Note: the PDK is modified. The flow below ran on ASAP7 with modified .lib files, in which the cells' delays, pin capacitances and power were randomly rescaled. The results are therefore not those of the original ASAP7. The other PDK files (.lef, .gds, wire RC) are unchanged.

File: config.mk
export PLATFORM = asap7
export DESIGN_NAME = apb_accum_pair
export DESIGN_NICKNAME = d
export VERILOG_FILES = /design/src/rtl/apb_accum_pair.sv
export SDC_FILE = /design/constraint.sdc
export NUM_CORES = 1
export LEC_CHECK = 0
export ABC_AREA = 1
export ABC_CLOCK_PERIOD_IN_PS = 730
export BUFFER_PORTS_ARGS = -buffer_cell BUFx2_ASAP7_75t_R
export CORE_MARGIN = 2.5
export CORE_UTILIZATION = 45
export CORNER = TC
export CTS_CLUSTER_DIAMETER = 5
export CTS_CLUSTER_SIZE = 12
export DETAILED_ROUTE_END_ITERATION = 10
export PLACE_DENSITY = 0.68
export REMOVE_ABC_BUFFERS = 1
export SLEW_MARGIN = 15
export SYNTH_ARGS = -nofsm -noshare
export SYNTH_HDL_FRONTEND = slang
export SYNTH_HIERARCHICAL = 1
export SYNTH_MINIMUM_KEEP_SIZE = 0
export SYNTH_SLANG_ARGS = --single-unit
export TC_NLDM_LIB_FILES = /design/modified/asap7sc7p5t_AO_RVT_TT_nldm_211120.lib /design/modified/asap7sc7p5t_INVBUF_RVT_TT_nldm_220122.lib /design/modified/asap7sc7p5t_OA_RVT_TT_nldm_211120.lib /design/modified/asap7sc7p5t_SIMPLE_RVT_TT_nldm_211120.lib /design/modified/asap7sc7p5t_SEQ_RVT_TT_nldm_220123.lib
File: constraint.sdc
# times in ps, capacitances in fF
create_clock -name PCLK -period 730 [get_ports PCLK]
set_input_delay 36.5 -clock PCLK [delete_from_list [all_inputs] [get_ports PCLK]]
set_output_delay 36.5 -clock PCLK [all_outputs]
set_load 2 [all_outputs]
File: src/rtl/apb_accum_pair.sv
// APB-style master/slave pair around a 32-bit accumulator peripheral.
// Define APB_WAIT_STATE_EN to add one wait state to every slave access.
module apb_accum_master #(
    parameter int DATA_W = 32
) (
    input  logic              PCLK,
    input  logic              PRESET,
    input  logic              PSEL,
    input  logic              transfer,
    input  logic              PREADY,
    input  logic [DATA_W-1:0] PADDR,
    input  logic [DATA_W-1:0] PDATA,
    output logic              PENABLE,
    output logic [DATA_W-1:0] PRWADDR,
    output logic [DATA_W-1:0] PRWDATA
);

    typedef enum logic [1:0] {
        IDLE,
        SETUP,
        ACCESS,
        HOLD
    } state_t;

    state_t state, state_n;
    logic   load;

    always_ff @(posedge PCLK or negedge PRESET) begin
        if (!PRESET) begin
            state   <= IDLE;
            PRWADDR <= '0;
            PRWDATA <= '0;
        end else begin
            state <= state_n;
            if (load) begin
                PRWADDR <= PADDR;
                PRWDATA <= PDATA;
            end
        end
    end

    // HOLD parks the master until PSEL drops: one transfer per assertion
    always_comb begin
        state_n = state;
        PENABLE = 1'b0;
        load    = 1'b0;
        unique case (state)
            IDLE: begin
                if (PSEL && transfer) begin
                    state_n = SETUP;
                    load    = 1'b1;
                end
            end
            SETUP: begin
                state_n = PSEL ? ACCESS : IDLE;
            end
            ACCESS: begin
                PENABLE = 1'b1;
                if (!PSEL)
                    state_n = IDLE;
                else if (PREADY)
                    state_n = HOLD;
            end
            HOLD: begin
                if (!PSEL)
                    state_n = IDLE;
            end
            default: state_n = IDLE;
        endcase
    end

endmodule

module apb_accum_slave #(
    parameter int DATA_W = 32
) (
    input  logic              PCLK,
    input  logic              PRESET,
    input  logic              PSEL,
    input  logic              PENABLE,
    input  logic              PWRITE,
    input  logic [1:0]        func,
    input  logic [DATA_W-1:0] PRWDATA,
    output logic [DATA_W-1:0] PRDATA1,
    output logic              PREADY
);

    logic [DATA_W-1:0] acc;
    logic [DATA_W-1:0] acc_n;
    logic [DATA_W-1:0] diff_up;
    logic [DATA_W-1:0] diff_dn;
    logic              done;

`ifdef APB_WAIT_STATE_EN
    logic waited;

    always_ff @(posedge PCLK or negedge PRESET) begin
        if (!PRESET)
            waited <= 1'b0;
        else
            waited <= PSEL & PENABLE & ~waited;
    end

    assign PREADY = PSEL & PENABLE & waited;
`else
    assign PREADY = PSEL & PENABLE;
`endif

    assign done    = PSEL & PENABLE & PREADY;
    assign diff_up = PRWDATA - acc;
    assign diff_dn = acc - PRWDATA;

    // SUB yields sign-magnitude: MSB is the sign, low bits the magnitude
    always_comb begin
        acc_n = acc;
        unique case (func)
            2'b00: acc_n = PRWDATA;
            2'b01: acc_n = acc + PRWDATA;
            2'b10: acc_n = acc ^ PRWDATA;
            2'b11: begin
                if (PRWDATA > acc)
                    acc_n = {1'b1, diff_up[DATA_W-2:0]};
                else
                    acc_n = {1'b0, diff_dn[DATA_W-2:0]};
            end
            default: acc_n = acc;
        endcase
    end

    always_ff @(posedge PCLK or negedge PRESET) begin
        if (!PRESET) begin
            acc     <= '0;
            PRDATA1 <= '0;
        end else if (done) begin
            if (PWRITE) begin
                acc     <= acc_n;
                PRDATA1 <= acc_n;
            end else begin
                PRDATA1 <= acc;
            end
        end
    end

endmodule

module apb_accum_pair #(
    parameter int DATA_W = 32
) (
    input  logic              PCLK,
    input  logic              PRESET,
    input  logic              PSEL,
    input  logic              transfer,
    input  logic              PWRITE,
    input  logic [DATA_W-1:0] PADDR,
    input  logic [DATA_W-1:0] PDATA,
    output logic              PENABLE,
    output logic [DATA_W-1:0] PRWDATA,
    output logic [DATA_W-1:0] PRWADDR,
    output logic [DATA_W-1:0] PRDATA1,
    output logic              PREADY
);

    apb_accum_master #(
        .DATA_W(DATA_W)
    ) master (
        .PCLK    (PCLK),
        .PRESET  (PRESET),
        .PSEL    (PSEL),
        .transfer(transfer),
        .PREADY  (PREADY),
        .PADDR   (PADDR),
        .PDATA   (PDATA),
        .PENABLE (PENABLE),
        .PRWADDR (PRWADDR),
        .PRWDATA (PRWDATA)
    );

    apb_accum_slave #(
        .DATA_W(DATA_W)
    ) slave (
        .PCLK   (PCLK),
        .PRESET (PRESET),
        .PSEL   (PSEL),
        .PENABLE(PENABLE),
        .PWRITE (PWRITE),
        .func   (PRWADDR[3:2]),
        .PRWDATA(PRWDATA),
        .PRDATA1(PRDATA1),
        .PREADY (PREADY)
    );

endmodule

File: asap7_excerpts/config.mk
# Some lines of asap7/config.mk
# A value set with ?= is a default, which the design's own settings replace.
export DONT_USE_CELLS          = *x1p*_ASAP7* *xp*_ASAP7*
export DONT_USE_CELLS          += SDF* ICG*
export PLACE_DENSITY ?= 0.60
export MIN_ROUTING_LAYER       ?= M2
export MIN_CLK_ROUTING_LAYER   ?= M4
export MAX_ROUTING_LAYER       ?= M7
File: asap7_excerpts/tech.lef
# Some lines of asap7/lef/asap7_tech_1x_201209.lef
LAYER M1
  TYPE ROUTING ;
  DIRECTION VERTICAL ;
  PITCH 0.036 ;
  WIDTH 0.018 ;
END M1
LAYER M2
  TYPE ROUTING ;
  DIRECTION HORIZONTAL ;
  WIDTH 0.018 ;
  PITCH 0.045 0.036 ;
END M2
LAYER M3
  TYPE ROUTING ;
  DIRECTION VERTICAL ;
  PITCH 0.036 ;
  WIDTH 0.018 ;
END M3
LAYER M4
  TYPE ROUTING ;
  DIRECTION HORIZONTAL ;
  PITCH 0.048 ;
  WIDTH 0.024 ;
END M4
LAYER M5
  TYPE ROUTING ;
  DIRECTION VERTICAL ;
  PITCH 0.048 ;
  WIDTH 0.024 ;
END M5
LAYER M6
  TYPE ROUTING ;
  DIRECTION HORIZONTAL ;
  PITCH 0.064 ;
  WIDTH 0.032 ;
END M6
LAYER M7
  TYPE ROUTING ;
  DIRECTION VERTICAL ;
  PITCH 0.064 ;
  WIDTH 0.032 ;
  TYPE ROUTING ;
  DIRECTION VERTICAL ;
END M7
# Some lines of asap7/lef/asap7sc7p5t_28_R_1x_220121a.lef
SITE asap7sc7p5t
  CLASS CORE ;
  SIZE 0.054 BY 0.270 ;
END asap7sc7p5t
File: asap7_excerpts/setRC.tcl
# Some lines of asap7/setRC.tcl
# kohm/um and fF/um, for estimates until the routed wires are extracted.
set_layer_rc -layer M2 -resistance 4.62311E-02 -capacitance 1.84542E-01
set_layer_rc -layer M3 -resistance 3.63251E-02 -capacitance 1.53955E-01
set_layer_rc -layer M4 -resistance 2.03083E-02 -capacitance 1.89434E-01
set_layer_rc -layer M5 -resistance 1.93005E-02 -capacitance 1.71593E-01
set_layer_rc -layer M6 -resistance 1.18619E-02 -capacitance 1.76146E-01
set_layer_rc -layer M7 -resistance 1.25311E-02 -capacitance 1.47030E-01
set_wire_rc -signal -resistance 3.23151E-02 -capacitance 1.73323E-01
set_wire_rc -clock -resistance 5.13971E-02 -capacitance 1.44549E-01
File: asap7_excerpts/modified/cells.lib
/* modified .lib (not the original values) */
/* An excerpt, not the whole library; the values are the modified ones that the flow read. It holds,
   for a selection of cell families, the type with the most total area after synthesis of the first
   run. Some cells of the worst setup path after synthesis of the first run are included. Delay
   tables are given for some arcs of that path, cut to the rows and columns near its slews and
   loads. Of an arc's conditions, only those that set its delay on the path are kept. The other
   tables are samples, cut to their first index points. Units and nominal conditions, the same in
   each file, are given once. Everything else is left out. */
/* /design/modified/asap7sc7p5t_AO_RVT_TT_nldm_211120.lib (modified) */
library (asap7sc7p5t_AO_RVT_TT_nldm_211120) {
  delay_model : table_lookup;
  capacitive_load_unit (1,ff);
  leakage_power_unit : "1pW";
  time_unit : "1ps";
  voltage_unit : "1V";
  nom_voltage : 0.7;
  lu_table_template (delay_template_7x7_x1) {
    variable_1 : input_net_transition;
    variable_2 : total_output_net_capacitance;
  }
  cell (AOI21x1_ASAP7_75t_R) {
    area : 0.11664;
    leakage_power () {
      value : 85.0625;
    }
    pin (Y) {
      direction : output;
      function : "(!A1 * !B) + (!A2 * !B)";
      max_capacitance : 23.04;
      timing () {
        related_pin : "A1";
        timing_sense : negative_unate;
        timing_type : combinational;
        cell_rise (delay_template_7x7_x1) {
          index_1 ("5, 10, 20");
          index_2 ("0.36, 0.72, 1.44");
          values ( \
            "14.9677, 17.7668, 23.1453", \
            "17.2523, 20.0249, 25.4356", \
            "20.6612, 23.9989, 30.0116" \
          );
        }
      }
    }
    pin (A1) {
      direction : input;
      capacitance : 1.12365;
    }
    pin (A2) {
      direction : input;
      capacitance : 0.972922;
    }
    pin (B) {
      direction : input;
      capacitance : 1.14571;
    }
  }
}
/* /design/modified/asap7sc7p5t_INVBUF_RVT_TT_nldm_220122.lib (modified) */
library (asap7sc7p5t_INVBUF_RVT_TT_nldm_211120) {
  lu_table_template (delay_template_7x7_x1) {
    variable_1 : input_net_transition;
    variable_2 : total_output_net_capacitance;
  }
  power_lut_template (power_template_7x7_x1) {
    variable_1 : input_transition_time;
    variable_2 : total_output_net_capacitance;
  }
  cell (BUFx4f_ASAP7_75t_R) {
    area : 0.11664;
    pin (Y) {
      direction : output;
      function : "A";
      max_capacitance : 184.32;
      timing () {
        related_pin : "A";
        timing_sense : positive_unate;
        timing_type : combinational;
        cell_fall (delay_template_7x7_x1) {
          index_1 ("20, 40, 80");
          index_2 ("5.76, 11.52");
          values ( \
            "48.5093, 58.2477", \
            "60.3696, 70.2922", \
            "76.688, 86.9114" \
          );
        }
      }
    }
    pin (A) {
      direction : input;
      capacitance : 1.11465;
    }
  }
  cell (BUFx6f_ASAP7_75t_R) {
    area : 0.1458;
    leakage_power () {
      value : 302.861;
    }
    pin (Y) {
      direction : output;
      function : "A";
      max_capacitance : 184.32;
    }
    pin (A) {
      direction : input;
      capacitance : 1.33519;
    }
  }
  cell (INVx1_ASAP7_75t_R) {
    area : 0.04374;
    leakage_power () {
      value : 68.0412;
    }
    pin (Y) {
      direction : output;
      function : "!A";
      max_capacitance : 46.08;
      timing () {
        related_pin : "A";
        timing_sense : negative_unate;
        timing_type : combinational;
        cell_rise (delay_template_7x7_x1) {
          index_1 ("40, 80, 160");
          index_2 ("2.88, 5.76, 11.52");
          values ( \
            "35.0128, 49.5528, 77.5161", \
            "48.0385, 67.3563, 96.662", \
            "65.7956, 92.7158, 131.564" \
          );
        }
      }
      internal_power () {
        related_pin : "A";
        rise_power (power_template_7x7_x1) {
          index_1 ("5, 10, 20");
          index_2 ("0.72, 1.44, 2.88");
          values ( \
            "0.109418, 0.112281, 0.114215", \
            "0.104613, 0.107314, 0.108141", \
            "0.102928, 0.104636, 0.10803" \
          );
        }
      }
    }
    pin (A) {
      direction : input;
      capacitance : 0.762511;
    }
  }
}
/* /design/modified/asap7sc7p5t_OA_RVT_TT_nldm_211120.lib (modified) */
library (asap7sc7p5t_OA_RVT_TT_nldm_211120) {
  lu_table_template (delay_template_7x7_x1) {
    variable_1 : input_net_transition;
    variable_2 : total_output_net_capacitance;
  }
  cell (OAI21x1_ASAP7_75t_R) {
    area : 0.11664;
    leakage_power () {
      value : 182.111;
    }
    pin (Y) {
      direction : output;
      function : "(!A1 * !A2) + (!B)";
      max_capacitance : 46.08;
      timing () {
        related_pin : "A2";
        timing_sense : negative_unate;
        timing_type : combinational;
        cell_rise (delay_template_7x7_x1) {
          index_1 ("10, 20");
          index_2 ("0.72, 1.44");
          values ( \
            "14.3798, 17.8779", \
            "17.4147, 21.1667" \
          );
        }
      }
    }
    pin (A1) {
      direction : input;
      capacitance : 1.16802;
    }
    pin (A2) {
      direction : input;
      capacitance : 1.00012;
    }
    pin (B) {
      direction : input;
      capacitance : 1.31322;
    }
  }
}
/* /design/modified/asap7sc7p5t_SIMPLE_RVT_TT_nldm_211120.lib (modified) */
library (asap7sc7p5t_SIMPLE_RVT_TT_nldm_211120) {
  lu_table_template (delay_template_7x7_x1) {
    variable_1 : input_net_transition;
    variable_2 : total_output_net_capacitance;
  }
  power_lut_template (power_template_7x7_x1) {
    variable_1 : input_transition_time;
    variable_2 : total_output_net_capacitance;
  }
  cell (AND3x1_ASAP7_75t_R) {
    area : 0.08748;
    leakage_power () {
      value : 104.79;
    }
    pin (Y) {
      direction : output;
      function : "(A * B * C)";
      max_capacitance : 46.08;
      timing () {
        related_pin : "A";
        timing_sense : positive_unate;
        timing_type : combinational;
        cell_rise (delay_template_7x7_x1) {
          index_1 ("5, 10");
          index_2 ("0.72, 1.44");
          values ( \
            "31.7596, 37.2441", \
            "33.6386, 39.1916" \
          );
        }
      }
    }
    pin (A) {
      direction : input;
      capacitance : 0.57796;
    }
    pin (B) {
      direction : input;
      capacitance : 0.541955;
    }
    pin (C) {
      direction : input;
      capacitance : 0.541244;
    }
  }
  cell (FAx1_ASAP7_75t_R) {
    area : 0.20412;
    leakage_power () {
      value : 222.798;
    }
    pin (CON) {
      direction : output;
      function : "(!A * !B) + (!A * !CI) + (!B * !CI)";
      max_capacitance : 46.08;
      timing () {
        related_pin : "B";
        timing_sense : negative_unate;
        timing_type : combinational;
        when : "(A * !CI)";
        cell_fall (delay_template_7x7_x1) {
          index_1 ("40, 80");
          index_2 ("0.72, 1.44");
          values ( \
            "47.5797, 56.5143", \
            "61.9348, 73.9275" \
          );
        }
      }
    }
    pin (SN) {
      direction : output;
      function : "(A * B * !CI) + (A * !B * CI) + (!A * B * CI) + (!A * !B * !CI)";
      max_capacitance : 46.08;
    }
    pin (A) {
      direction : input;
      capacitance : 2.11927;
    }
    pin (B) {
      direction : input;
      capacitance : 2.31618;
    }
    pin (CI) {
      direction : input;
      capacitance : 1.73357;
    }
  }
  cell (NAND2x1_ASAP7_75t_R) {
    area : 0.08748;
    leakage_power () {
      value : 85.7614;
    }
    pin (Y) {
      direction : output;
      function : "(!A) + (!B)";
      max_capacitance : 46.08;
      timing () {
        related_pin : "A";
        timing_sense : negative_unate;
        timing_type : combinational;
        cell_rise (delay_template_7x7_x1) {
          index_1 ("5, 10, 20");
          index_2 ("0.72, 1.44");
          values ( \
            "19.4052, 24.9482", \
            "22.613, 28.338", \
            "29.4538, 35.0709" \
          );
        }
      }
    }
    pin (A) {
      direction : input;
      capacitance : 0.970379;
    }
    pin (B) {
      direction : input;
      capacitance : 0.970524;
    }
  }
  cell (NOR2x1_ASAP7_75t_R) {
    area : 0.08748;
    leakage_power () {
      value : 120.632;
    }
    pin (Y) {
      direction : output;
      function : "(!A * !B)";
      max_capacitance : 46.08;
      internal_power () {
        related_pin : "B";
        rise_power (power_template_7x7_x1) {
          index_1 ("5, 10, 20");
          index_2 ("0.72, 1.44");
          values ( \
            "0.177903, 0.18139", \
            "0.172263, 0.177628", \
            "0.16839, 0.171249" \
          );
        }
      }
    }
    pin (A) {
      direction : input;
      capacitance : 0.921251;
    }
    pin (B) {
      direction : input;
      capacitance : 0.935806;
    }
  }
  cell (NOR3x1_ASAP7_75t_R) {
    area : 0.16038;
    pin (Y) {
      direction : output;
      function : "(!A * !B * !C)";
      max_capacitance : 46.08;
      timing () {
        related_pin : "C";
        timing_sense : negative_unate;
        timing_type : combinational;
        cell_fall (delay_template_7x7_x1) {
          index_1 ("40, 80");
          index_2 ("1.44, 2.88");
          values ( \
            "28.0154, 34.0713", \
            "38.193, 46.1008" \
          );
        }
      }
    }
    pin (A) {
      direction : input;
      capacitance : 1.21057;
    }
    pin (B) {
      direction : input;
      capacitance : 1.17595;
    }
    pin (C) {
      direction : input;
      capacitance : 1.13638;
    }
  }
  cell (OR3x1_ASAP7_75t_R) {
    area : 0.08748;
    leakage_power () {
      value : 83.9685;
    }
    pin (Y) {
      direction : output;
      function : "(A) + (B) + (C)";
      max_capacitance : 46.08;
      timing () {
        related_pin : "A";
        timing_sense : positive_unate;
        timing_type : combinational;
        cell_rise (delay_template_7x7_x1) {
          index_1 ("5, 10, 20");
          index_2 ("0.72, 1.44, 2.88");
          values ( \
            "15.6995, 19.3107, 26.1732", \
            "17.6769, 21.2812, 28.1546", \
            "21.0694, 24.6824, 31.5633" \
          );
        }
      }
    }
    pin (A) {
      direction : input;
      capacitance : 0.668405;
    }
    pin (B) {
      direction : input;
      capacitance : 0.62496;
    }
    pin (C) {
      direction : input;
      capacitance : 0.625283;
    }
  }
  cell (TIEHIx1_ASAP7_75t_R) {
    area : 0.04374;
    leakage_power () {
      value : 1.25387;
    }
    pin (H) {
      direction : output;
      function : "1";
    }
  }
  cell (XOR2x2_ASAP7_75t_R) {
    area : 0.16038;
    leakage_power () {
      value : 270.403;
    }
    pin (Y) {
      direction : output;
      function : "(A * !B) + (!A * B)";
      max_capacitance : 92.16;
      timing () {
        related_pin : "A";
        timing_sense : positive_unate;
        timing_type : combinational;
        when : "!B";
        cell_rise (delay_template_7x7_x1) {
          index_1 ("5, 10, 20");
          index_2 ("1.44, 2.88");
          values ( \
            "23.9652, 28.0296", \
            "25.2202, 29.2818", \
            "27.5473, 31.5899" \
          );
        }
      }
    }
    pin (A) {
      direction : input;
      capacitance : 1.00371;
    }
    pin (B) {
      direction : input;
      capacitance : 1.05951;
    }
  }
}
/* /design/modified/asap7sc7p5t_SEQ_RVT_TT_nldm_220123.lib (modified) */
library (asap7sc7p5t_SEQ_RVT_TT_nldm_220123) {
  lu_table_template (delay_template_7x7) {
    variable_1 : input_net_transition;
    variable_2 : total_output_net_capacitance;
  }
  power_lut_template (passive_power_template_7x1) {
    variable_1 : input_transition_time;
  }
  cell (DFFASRHQNx1_ASAP7_75t_R) {
    area : 0.37908;
    leakage_power () {
      value : 193.332;
    }
    pin (QN) {
      direction : output;
      function : "IQN";
      max_capacitance : 46.08;
      timing () {
        related_pin : "CLK";
        timing_sense : non_unate;
        timing_type : rising_edge;
        cell_fall (delay_template_7x7) {
          index_1 ("5, 10");
          index_2 ("2.88, 5.76");
          values ( \
            "71.9212, 86.2905", \
            "73.7716, 88.1407" \
          );
        }
      }
    }
    pin (CLK) {
      direction : input;
      capacitance : 0.490673;
      internal_power () {
        when : "(!D * !RESETN * !SETN * !QN)";
        rise_power (passive_power_template_7x1) {
          index_1 ("5, 10, 20");
          values ( \
            "0.280365, 0.277313, 0.272189" \
          );
        }
      }
    }
    pin (D) {
      direction : input;
      capacitance : 0.59538;
    }
    pin (RESETN) {
      direction : input;
      capacitance : 0.784177;
    }
    pin (SETN) {
      direction : input;
      capacitance : 1.14422;
    }
    ff (IQN,IQNN) {
      clear : "!SETN";
      clocked_on : "CLK";
      next_state : "!D";
      preset : "!RESETN";
    }
  }
}
Results with the modified .lib:
# Yosys cells after proc, flatten, opt, wreduce, memory -nomap -nowiden
# Cells that the tools add are included.
[totals]
latchBits = 0
in_bits = 69
ram_bits = 0
mem_count = 0
register_bits = 98
word_cells = 36
romBits = 0
[op_classes]
n_bitwise = 2
shift = 0
n_mux = 12
n_reduce_logical = 5
div = 0
addsub = 3
n_mul = 0
order_cmp = 1
eq_ne = 9
[ops]
columns = ["cell", "count"]
rows = [
  ["$pmux W32 S4", 1],
  ["$mux W32", 2],
  ["$sub A31 B31 Y31", 2],
  ["$add A32 B32 Y32", 1],
  ["$gt A32 B32 Y1", 1],
  ["$xor A32 B32 Y32", 1],
  ["$mux W2", 5],
  ["$eq A2 B2 Y1 const B", 4],
  ["$pmux W2 S4", 1],
  ["$eq A2 B1 Y1 const B", 2],
  ["$logic_not A2 Y1", 2],
  ["$mux W1", 3],
  ["$ne A3 B2 Y1 const B", 1],
  ["$reduce_and A3 Y1", 1],
  ["$ne A2 B1 Y1 const B", 1],
  ["$ne A2 B2 Y1 const B", 1],
  ["$reduce_and A2 Y1", 1],
  ["$and A1 B1 Y1", 1],
  ["$logic_and A1 B1 Y1", 1],
]

# Depth between registers and ports, before layout
# Gate-level depths: netlist of the first run.
[logic_depth]
ltp_word = 6
ltp_mapped = 20
depth_no_buf = 20

# Hierarchy
# Netlist of the first run, hierarchy kept.
[by_module_without_submodules]
columns = ["module", "n_inst", "area_each_um2", "seq_area_each_um2", "cells_each"]
rows = [
  ["apb_accum_slave", 1, 140.989, 12.131, 1435],
  ["apb_accum_master", 1, 52.736, 25.019, 425],
]

# Least setup slack after synthesis of the first run
# No wires, ideal clock.
[synth_path]
path_type = "register to register"
startpoint = "register slave.acc[1]"
endpoint = "register slave.acc[14]"
setup_slack_ps = 90.3
setup_ps = 21.9
n_path_buf = 2
path_stages_with_launch = 19
required_time_ps = 708.1
arrival_time_ps = 617.8
cell_sequence = "DFFASRHQNx1 -> BUFx2 -> INVx1 -> FAx1 -> INVx1 -> NOR3x1 -> NOR2x2 -> NOR2x2 -> NOR2x2 -> NOR2x1 -> NOR2x2 -> NOR2x2 -> NOR2x1 -> NOR2x2 -> BUFx4f -> NOR2x1 -> NOR2x1 -> OAI21x1 -> OA21x2"
[synth_between]
elab_chain_cells = 4
[synth_lines]
columns = ["element", "line_no", "source"]
rows = [
  ["from (decl)", "88", "logic [DATA_W-1:0] acc;"],
  ["from (signal assigned)", "136", "acc <= acc_n;"],
  ["$sub A31 B31 Y31 (tied with other cells)", "111", "assign diff_dn = acc - PRWDATA;"],
  ["$mux W32", "121", "if (PRWDATA > acc)"],
  ["$pmux W32 S4 *", "116", "unique case (func)"],
  ["$mux W32 *", "-", ""],
]
# Mark *: on every way between the ends. The rest lies on a longest branch, timed or not. The select of a mux whose other input is x is not followed.
# A chain may end at the register's enable or synchronous reset.

# Worst setup path in the final report of the first run
[layout_path]
startpoint = "register slave.acc[1]"
endpoint = "register slave.acc[26]"
# Same word-level chain as after synthesis.

# Cells and area after synthesis of the first run, for the excerpt's cell types
[synth_cell_usage]
columns = ["cell", "count", "area_um2"]
rows = [
  ["NOR2x1", 605, 52.925],
  ["DFFASRHQNx1", 98, 37.150],
  ["INVx1", 404, 17.671],
  ["OAI21x1", 147, 17.146],
  ["XOR2x2", 88, 14.113],
  ["NAND2x1", 79, 6.911],
  ["AND3x1", 69, 6.036],
  ["AOI21x1", 26, 3.033],
  ["NOR3x1", 15, 2.406],
  ["BUFx6f", 13, 1.895],
  ["OR3x1", 13, 1.137],
  ["FAx1", 2, 0.408],
  ["BUFx4f", 2, 0.233],
  ["TIEHIx1", 2, 0.087],
  ["other types (21)", 297, 32.572],
  ["all cells", 1860, 193.724],
]

# Slew, load and delay along the worst setup path after synthesis of the first run
# No wires, ideal clock.
[synth_launch]
path_type = "register to register"
launch_clock_arrival_ps = 0.0
[synth_path_arcs]
columns = ["cell", "arc", "edge_in_out", "input_slew_ps", "fanout", "load_cap_fF", "arc_delay_ps", "t_out_ps"]
rows = [
  ["DFFASRHQNx1", "CLK -> QN", "rise -> fall", 0.0, 2, 2.91, 70.2, 70.2],
  ["BUFx2", "A -> Y", "fall -> fall", 41.0, 6, 5.60, 72.3, 142.5],
  ["INVx1", "A -> Y", "fall -> rise", 44.4, 3, 5.20, 48.6, 191.1],
  ["FAx1", "B -> CON", "rise -> fall", 65.7, 1, 0.76, 57.4, 248.6],
  ["INVx1", "A -> Y", "fall -> rise", 62.9, 3, 3.27, 44.8, 293.4],
  ["NOR3x1", "C -> Y", "rise -> fall", 53.6, 1, 1.88, 33.5, 326.9],
  ["NOR2x2", "B -> Y", "fall -> rise", 34.3, 4, 4.65, 25.4, 352.3],
  ["NOR2x2", "A -> Y", "rise -> fall", 32.6, 1, 1.88, 18.9, 371.1],
  ["NOR2x2", "B -> Y", "fall -> rise", 23.4, 2, 1.80, 15.1, 386.2],
  ["NOR2x1", "A -> Y", "rise -> fall", 17.9, 1, 1.88, 18.6, 404.8],
  ["NOR2x2", "B -> Y", "fall -> rise", 21.2, 3, 3.63, 19.2, 424.0],
  ["NOR2x2", "A -> Y", "rise -> fall", 24.7, 2, 2.07, 17.3, 441.3],
  ["NOR2x1", "A -> Y", "fall -> rise", 17.3, 1, 1.89, 19.1, 460.4],
  ["NOR2x2", "B -> Y", "rise -> fall", 26.0, 3, 3.56, 19.1, 479.5],
  ["BUFx4f", "A -> Y", "fall -> fall", 23.1, 10, 9.32, 56.4, 535.9],
  ["NOR2x1", "B -> Y", "fall -> rise", 38.1, 1, 0.94, 18.1, 554.0],
  ["NOR2x1", "B -> Y", "rise -> fall", 22.0, 1, 1.00, 14.4, 568.3],
  ["OAI21x1", "A2 -> Y", "fall -> rise", 15.8, 1, 0.57, 15.4, 583.7],
  ["OA21x2", "A1 -> Y", "rise -> rise", 34.3, 1, 0.60, 34.0, 617.8],
]
[synth_capture]
arrival_time_ps = 617.8
required_time_ps = 708.1
setup_slack_ps = 90.3

Results with the modified .lib:
==> results of run 1 <==
[critical path: stages (launching register included)]
cell and delay [ps]:
DFFASRHQNx1 115, INVx1 58, FAx1 61, INVx1 48, NOR3x1 36, NOR2x2 27, NOR2x2 20, NOR2x2 16
NOR2x1 20, NOR2x2 21, NOR2x2 18, NOR2x1 20, NOR2x2 78, NOR2x1 31, NOR2x1 18, OAI21x1 18
NOR2x1 27, NOR2x2 13
[logic make-up after synthesis]
| family | count (synthesis) |
|---|---|
| simple gates | 845 |
| buf+inv | 464 |
| compound gates | 334 |
| xor+xnor | 113 |
| flops | 98 |
| fa+ha+maj | 4 |
| other cells | 2 |
[registers in the layout (all words and copies together) (netlist names)]
name	cells
master/PRWADDR	32
slave/acc	32
master/state	2
master/PRWDATA	32
[final timing paths]
kind / startpoint / endpoint / cells past startpoint
hold / removal: PDATA[18] / master/PRWDATA[18]$_DFFE_PN0P_ / 6
setup reg to reg: slave/acc[1]$_DFFE_PN0P_ / slave/acc[26]$_DFFE_PN0P_ / 17
min in group asynchronous: PRESET / master/PRWDATA[31]$_DFFE_PN0P_ / 4
max in group asynchronous: PRESET / master/PRWADDR[15]$_DFFE_PN0P_ / 4
setup / recovery: slave/acc[1]$_DFFE_PN0P_ / slave/acc[26]$_DFFE_PN0P_ / 17
hold reg to reg: slave/acc[0]$_DFFE_PN0P_ / slave/acc[0]$_DFFE_PN0P_ / 1
[per-layer routing]
layer	up-vias	part of all wire (%)
M1	6257	-
M2	8606	37
M3	904	48
M4	123	12
M5	0	2.7
M6	0	0
M7	-	0
[Yosys cell counts (all sizes together)]
cell	number
AND2	11
AND3	69
AO21	26
AO22	1
AO221	6
AOI21	26
AOI221	1
BUF	44
DFFASRHQN	98
FA	2
INV	420
MAJ	2
NAND2	83
NOR2	643
NOR3	15
OA21	126
OA211	1
OAI21	147
OR2	9
OR3	14
OR4	1
TIEHI	2
XNOR2	25
XOR2	88
[per-stage QoR]
step                cell area, um^2  utilization (%)  setup slack, ps
finish                          224             52.8             49.4
floorplan                       193                -            -31.6
global placement                211             49.8             90.8
global route                    224             52.8             28.6
detailed placement              211             49.8             77.6
CTS                             223             52.5             60.1
[final cells by class]
cell class | count | area, um^2 | share of cell area [%]
clock inverter | 6 | 0.467 | 0.208
inverter | 420 | 18.7 | 8.37
tie | 98 | 4.29 | 1.91
tap | 152 | 4.43 | 1.98
multi-input combinational | 1296 | 133 | 59.4
timing repair buffer | 332 | 24.8 | 11.1
clock buffer | 10 | 0.991 | 0.443
sequential | 98 | 37.1 | 16.6
==> flow_summary.json, run 1 <==
{
  "max_freq_mhz": 1470,
  "fill_cells": 2408,
  "grt_max_degree": 68,
  "post-route-min-period_ps": 681,
  "cts-root-buf": "BUFx4",
  "vias": 15900,
  "gp_congestion": 0.605,
  "io_buffers": 166,
  "grt_pass1_wl_um": 7830,
  "wire_per_inst_um": 2.15,
  "use_m3_pct": 18.9,
  "worstPathRequired_ps": 860,
  "core_um2": 424,
  "mostFrequentLayoutCell": "NOR2x1",
  "clock_skew_ps": 14.5,
  "status": "finished clean",
  "slew_headroom_pct": 24.5,
  "worst_pin_slew_ps": 242,
  "placed_cells_incl_taps": 2245,
  "start_util_pct": 45.6,
  "setup_viol": 0,
  "numCtsBuffers": 9,
  "cts_max_level": 3,
  "cts.sink_count": 98,
  "synth_warnings": 34,
  "final_hold_viol_count": 0,
  "grt_remaining_overflow": 0,
  "fin_setup_tns_ps": 0,
  "insertion_delay_ps": 156,
  "die-area_um2": 663,
  "drt-m2-wl_um": 1930,
  "tritoncts": "done",
  "synth_top_area_cell": "NOR2x1",
  "ys_seq_area_share_pct": 19.2,
  "grt_util_m2_pct": 20.6,
  "final_cell_mix": "NOR2x1, INVx1, BUFx2",
  "antenna_cells": 0,
  "die_h_um": 25.7,
  "grt_use_total_pct": 9.25,
  "wl_m3_um": 2510,
  "clockBufferDepth": 2,
  "drc_errors": 0,
  "instances_no_fill": 2412,
  "endpoint_kind": "flop",
  "clkTransAtPathRegs_ps": 70,
  "m4_usage_pct": 3.21,
  "synth_area_um2": 194,
  "row_count": 76,
  "yosys.area.top_type_share_pct": 27.3,
  "holdCritPathClass": "in -> reg",
  "syn-mean-instance-area_um2": 0.104,
  "arrival_ps": 811,
  "grt_pass1_vias": 14500,
  "reg2reg_slack_ps": 49,
  "synth_area_leaders": "NOR2x1, DFFASRHQNx1, INVx1",
  "synth-adder-area-share_pct": 0.346,
  "criticalPathCategory": "reg -> reg",
  "worstSetupStartpointType": "flop",
  "synth_cells": 1860,
  "cts.hold.buffers_added": 135,
  "synthSimpleGateAreaFrac_pct": 40.1,
  "ys_types": 35,
  "hold_ws_ps": 13.5,
  "nets": 2326,
  "rsz0062_at_grt": "false",
  "drt-initial-drc-count": 271,
  "pin_count": 167,
  "synth_comb_area_leader": "simple AND/OR/NAND/NOR gates",
  "die_w_um": 25.7,
  "finalMaxSlewViolations": 0,
  "dr.pass1.iters": 5,
  "ys_ff_latch": 98,
  "area_delta_synth_final_pct": 15.6,
  "layout-drive-gt1-share_pct": 29.6,
  "cap_violations": 0,
  "vias_per_cell": 6.59,
  "path_max_fanout": 30,
  "hpwl_um": 4130,
  "busiest_layer": "M2",
  "routed_wl_um": 5180,
  "timing.final.crit_share_pct": 93.2,
  "synth_compound_area_share_pct": 18.9,
  "m4_wirelength_um": 611,
  "postCtsSetupBuffers": 0,
  "ant_nets": 0,
  "synthXorXnorAreaFrac_pct": 9.36
}
Power of run 1 is left out: the tool's default activity adds up to more than one toggle a clock period on the data nets, which glitch-free logic cannot reach.
==> run 2, diff against run 1 <==
- SYNTH_HIERARCHICAL: 1 -> unset
- SYNTH_MINIMUM_KEEP_SIZE: 0 -> unset
Results with the modified .lib:
==> flow_summary.json, run 2 <==
{
  "status": "finished clean",
  "synth_warnings": 1,
  "die_w_um": 24.8,
  "drc_errors": 0,
  "synth_cells": 1634,
  "io_buffers": 166,
  "ant_nets": 0,
  "power.internal_w": 0.00112,
  "synth_top_area_cell": "NOR2x1",
  "largestRegisters": "master.PRWADDR x32, master.PRWDATA x32, slave.PRDATA1 x32",
  "fin_util_pct": 55.3,
  "criticalPathCategory": "reg -> reg",
  "worstPathRequired_ps": 865,
  "tritoncts": "done",
  "setup_viol": 0,
  "yosys.area.top_type_share_pct": 24.1,
  "grt_use_total_pct": 9.79,
  "clkTransAtPathRegs_ps": 66,
  "yosysMostFrequentCell": "NOR2x1",
  "ys_ff_latch": 98,
  "cts.sink_count": 98,
  "power_density_mw_per_mm2": 11700,
  "clock_skew_ps": 13.9,
  "nets": 2157,
  "pin_count": 167,
  "grt_pass1_vias": 13900,
  "grt_pass1_wl_um": 7570,
  "final_hold_viol_count": 0,
  "vias_per_cell": 6.84,
  "hpwl_um": 4030,
  "die_h_um": 24.8,
  "instances_no_fill": 2234,
  "antenna_cells": 0,
  "final_cell_mix": "NOR2x1, BUFx2, INVx1",
  "placed_cells_incl_taps": 2018,
  "start_util_pct": 46.0,
  "numCtsBuffers": 9,
  "synth_area_um2": 177,
  "p_clk_share_pct": 4.4,
  "worst_pin_slew_ps": 222,
  "dr.pass1.iters": 4,
  "fin_setup_tns_ps": 0,
  "worstSetupStartpointType": "flop",
  "arrival_ps": 815,
  "drt-initial-drc-count": 338,
  "synthArstFlopShare_pct": 100,
  "grt_remaining_overflow": 0,
  "syn-mean-instance-area_um2": 0.108,
  "insertion_delay_ps": 158,
  "combinationalPowerShare_pct": 82.7,
  "seqPwrFrac_pct": 12.8,
  "grt_max_degree": 65,
  "vias": 15300,
  "wire_per_inst_um": 2.28,
  "cts_max_level": 3,
  "area_delta_synth_final_pct": 20.2,
  "slew_headroom_pct": 30.6,
  "ys_seq_area_share_pct": 21.0,
  "ys.flop_type": "DFFASRHQNx1",
  "cts-root-buf": "BUFx4",
  "gp_congestion": 0.629,
  "routed_wl_um": 5090,
  "rsz0062_at_grt": "false",
  "finalMaxSlewViolations": 0,
  "vdd_drop_max_mv": 3.03,
  "max_freq_mhz": 1470,
  "synthTopCellsByCount": "NOR2x1, INVx1, OA21x2, OAI21x1, XOR2x2",
  "post-route-min-period_ps": 681,
  "switchingPower_w": 0.00136,
  "core_um2": 384,
  "cap_violations": 0,
  "switching_share_pct": 54.9,
  "endpoint_kind": "flop",
  "timing.final.crit_share_pct": 93.2,
  "layout-drive-gt1-share_pct": 34.8,
  "synth_area_leaders": "NOR2x1, DFFASRHQNx1, XOR2x2",
  "fill_cells": 2205,
  "holdCritPathClass": "in -> reg",
  "path_max_fanout": 30,
  "ys_types": 34,
  "die-area_um2": 616,
  "row_count": 72,
  "mostFrequentLayoutCell": "NOR2x1",
  "p_leak_nw": 162,
  "clockBufferDepth": 2
}
## run 2: cell types whose count changed in the layout (fill, tap and decap cells not counted), moves of 25 or more
cell,delta
XNOR2x2,-25
AO21x1,+75
AND3x1,-60
OA21x2,+31
NAND2x1,-25
BUFx2,+48
NOR2x1,-117
INVx1,-114
## run 2: timing repair
item | in CTS | in global routing
endpoints found under the hold margin | 110 | 0
setup buffers | 0 | 0
hold buffers | 200 | 0
## run 2: layer usage
layer / global-route usage [%] / routed length [um] / part of all wire, %
M4: 3.89 / 727 / 14
M6: 0 / 0 / 0
M5: 2.39 / 162 / 3.2
M3: 19.5 / 2390 / 47
M2: 21.8 / 1800 / 35
M7: 0 / 3 / 0.059
## run 2: critical path, stage by stage (launching register included)
cell	delay (ps)
DFFASRHQNx1	100
INVx2	27
NOR2x1	29
FAx1	77
INVx1	44
NOR3x1	23
NOR2x1	26
NOR2x1	18
NOR2x1	18
NOR2x1	22
NOR2x2	21
NOR2x2	16
NOR2x2	16
NOR2x2	47
INVx5	69
NOR2x1	26
NOR2x1	18
OAI21x1	19
NOR2x1	22
NOR2x1	13
## run 2: power groups by stage
| stage | clock network (W) | logic, W | registers (W) |
|---|---|---|---|
| 2_1_floorplan | 0 | 0.00169 | 0.000314 |
| 3_3_place_gp | 0 | 0.00199 | 0.000321 |
| 3_5_place_dp | 0 | 0.00199 | 0.000322 |
| 4_1_cts | 0.000112 | 0.00204 | 0.000317 |
| 5_1_grt | 0.000117 | 0.00214 | 0.000322 |
| 6_report | 0.000110 | 0.00205 | 0.000317 |
## run 2: logic make-up after synthesis
group	share of synthesized area [%]
and+or+nand+nor	32.2
AOI/OAI and AO/OA	26.3
other	0.0247
buffers and inverters	10.1
DFF	21.0
xor gates and xnor gates	9.97
adders and majority gates	0.494
## run 2: worst paths after layout
| kind | from | to | slack, ps | depth (start not counted) |
|---|---|---|---|---|
| max | master.PRWDATA[0]$_DFFE_PN0P_ | slave.PRDATA1[24]$_DFFE_PN0P_ | 49 | 19 |
| min in group asynchronous | PRESET | master.PRWDATA[31]$_DFFE_PN0P_ | 30 | 5 |
| max reg2reg | master.PRWDATA[0]$_DFFE_PN0P_ | slave.PRDATA1[24]$_DFFE_PN0P_ | 49 | 19 |
| max in group asynchronous | PRESET | slave.PRDATA1[16]$_DFFE_PN0P_ | 619 | 5 |
| min reg2reg | slave.PRDATA1[31]$_DFFE_PN0P_ | slave.PRDATA1[31]$_DFFE_PN0P_ | 100 | 3 |
| min | PWRITE | slave.PRDATA1[28]$_DFFE_PN0P_ | 12 | 4 |
## run 2: cell type report
type	instances	area, um^2	area share [%]
tie	98	4.29	2.02
sequential	98	37.1	17.5
clock buffer	10	1.24	0.583
tap	144	4.20	1.98
timing repair buffer	382	28.5	13.4
inverter	310	14.0	6.60
clock inverter	6	1.25	0.590
multi-input combinational	1186	122	57.4
## run 2: per-stage QoR
stage | hold WS, ps | worst slack [ps] | area, um^2 | power, W
4_1_cts | 0.163 | 52.0 | 213 | 0.00247
5_1_grt | 2.94 | 21.8 | 213 | 0.00258
2_1_floorplan | 13.9 | -156 | 177 | 0.00201
3_5_place_dp | 63.6 | 67.0 | 195 | 0.00232
6_report | 11.7 | 49.4 | 213 | 0.00248
3_3_place_gp | 65.6 | 77.8 | 195 | 0.00231
(Power assumes the default switching activity.)
==> run 3, diff against run 2 <==
- BUFFER_PORTS_ARGS: -buffer_cell BUFx2_ASAP7_75t_R -> -buffer_cell BUFx4_ASAP7_75t_R
Results with the modified .lib:
==> flow_summary.json, run 3 (synthesis results as in run 2) <==
{
  "status": "finished clean",
  "worstSetupStartpointType": "flop",
  "setup_slack_ps": 42.3,
  "power.internal_w": 0.00113,
  "seqPwrFrac_pct": 12.9,
  "antenna_cells": 0,
  "post-route-min-period_ps": 688,
  "largestRegisters": "master.PRWADDR x32, master.PRWDATA x32, slave.PRDATA1 x32",
  "p_clk_share_pct": 3.9,
  "ant_nets": 0,
  "cts-root-buf": "BUFx4",
  "routed_wl_um": 5040,
  "final_area_um2": 214,
  "slew_headroom_pct": 34.7,
  "rsz0062_at_grt": "false",
  "drc_errors": 0,
  "nets": 2122,
  "die_w_um": 24.8,
  "die-area_um2": 616,
  "endpoint_kind": "flop",
  "hold_ws_ps": 12.1,
  "max_freq_mhz": 1450,
  "insertion_delay_ps": 153,
  "grt_pass1_wl_um": 7480,
  "finalMaxSlewViolations": 0,
  "hpwl_um": 4050,
  "grt_pass1_vias": 13500,
  "numCtsBuffers": 9,
  "grt_use_total_pct": 9.67,
  "final_hold_viol_count": 0,
  "criticalPathCategory": "reg -> reg",
  "dr.pass1.iters": 4,
  "grt_max_degree": 55,
  "p_leak_nw": 166,
  "path_max_fanout": 30,
  "row_count": 72,
  "timing.final.crit_share_pct": 94.2,
  "area_delta_synth_final_pct": 21.0,
  "switching_share_pct": 54.3,
  "wire_per_inst_um": 2.29,
  "cts.sink_count": 98,
  "cts_max_level": 3,
  "core_um2": 384,
  "gp_congestion": 0.628,
  "place_area_um2": 200,
  "vias_per_cell": 6.83,
  "cap_violations": 0,
  "vias": 15000,
  "mostFrequentLayoutCell": "NOR2x1",
  "vdd_drop_max_mv": 4.44,
  "combinationalPowerShare_pct": 83.2,
  "pre_cts_ws_ps": 62.4,
  "clkTransAtPathRegs_ps": 62,
  "grt_remaining_overflow": 0,
  "arrival_ps": 817,
  "pin_count": 167,
  "power_density_mw_per_mm2": 11600,
  "worstPathRequired_ps": 859,
  "worst_pin_slew_ps": 209,
  "final_cell_mix": "NOR2x1, INVx1, BUFx4",
  "io_buffers": 166,
  "drt-initial-drc-count": 304,
  "setup_viol": 0,
  "switchingPower_w": 0.00134,
  "clockBufferDepth": 2,
  "start_util_pct": 46.0,
  "layout-drive-gt1-share_pct": 33.7,
  "clock_skew_ps": 11.7,
  "die_h_um": 24.8,
  "holdCritPathClass": "in -> reg",
  "tritoncts": "done"
}
run 3: critical path, stage by stage (launching register included):
cell,delay (ps)
DFFASRHQNx1,99
INVx2,27
NOR2x1,31
FAx1,77
INVx1,41
NOR3x1,23
NOR2x1,26
NOR2x1,19
NOR2x1,18
NOR2x1,21
NOR2x2,21
NOR2x2,16
NOR2x2,16
NOR2x2,49
INVx5,69
NOR2x1,27
NOR2x1,19
OAI21x1,18
NOR2x1,21
NOR2x1,13
run 3: metal layers:
layer / vias to the layer above / wire, um / track usage [%]
M6: 0 / 0 / 0
M1: 5799 / - / -
M2: 8154 / 1840 / 21.7
M3: 954 / 2370 / 19.1
M5: 0 / 168 / 2.62
M7: - / 0 / 0
M4: 116 / 667 / 3.67
run 3: power groups by stage:
stage | Clock (W) | Sequential [W] | Combinational (W)
after global placement | 0 | 0.000323 | 0.00202
after floorplan | 0 | 0.000314 | 0.00169
final | 0.0000964 | 0.000319 | 0.00206
after detailed placement | 0 | 0.000324 | 0.00203
after CTS | 0.0000988 | 0.000318 | 0.00205
after global routing | 0.000103 | 0.000324 | 0.00215
run 3: final cells by class:
type | instances | area (um^2)
Clock inverter | 5 | 0.408
Tie cell | 98 | 4.29
Multi-Input combinational cell | 1186 | 122
Inverter | 310 | 14.0
Fill cell | 2215 | 170
Tap cell | 144 | 4.20
Timing Repair Buffer | 347 | 30.8
Clock buffer | 11 | 1.17
Sequential cell | 98 | 37.1
run 3: repair_timing:
item                      in CTS  in global routing
setup buffers                  0                  0
hold buffers                 137                 28
hold endpoints to repair     126                 28
run 3: path summary, 6_finish.rpt:
| check | end | startpoint | depth (start not counted) | slack (ps) |
|---|---|---|---|---|
| max | slave.PRDATA1[24]$_DFFE_PN0P_ | master.PRWDATA[0]$_DFFE_PN0P_ | 19 | 42 |
| min | master.PRWDATA[10]$_DFFE_PN0P_ | PDATA[10] | 4 | 12 |
| max reg2reg | slave.PRDATA1[24]$_DFFE_PN0P_ | master.PRWDATA[0]$_DFFE_PN0P_ | 19 | 42 |
| min reg2reg | slave.PRDATA1[28]$_DFFE_PN0P_ | slave.PRDATA1[28]$_DFFE_PN0P_ | 3 | 98 |
| max in group asynchronous | master.state[0]$_DFFE_PN0P_ | PRESET | 5 | 617 |
| min in group asynchronous | master.PRWDATA[31]$_DFFE_PN0P_ | PRESET | 5 | 29 |
run 3: metrics by stage:
step	power [W]	util [%]	std cells	TNS, ps
global placement	0.00235	52.1	2018	0
floorplan	0.00201	-	1692	-10121
CTS	0.00247	55.2	2171	0
detailed placement	0.00235	52.1	2018	0
finish	0.00247	55.7	2199	0
global route	0.00257	55.7	2199	0
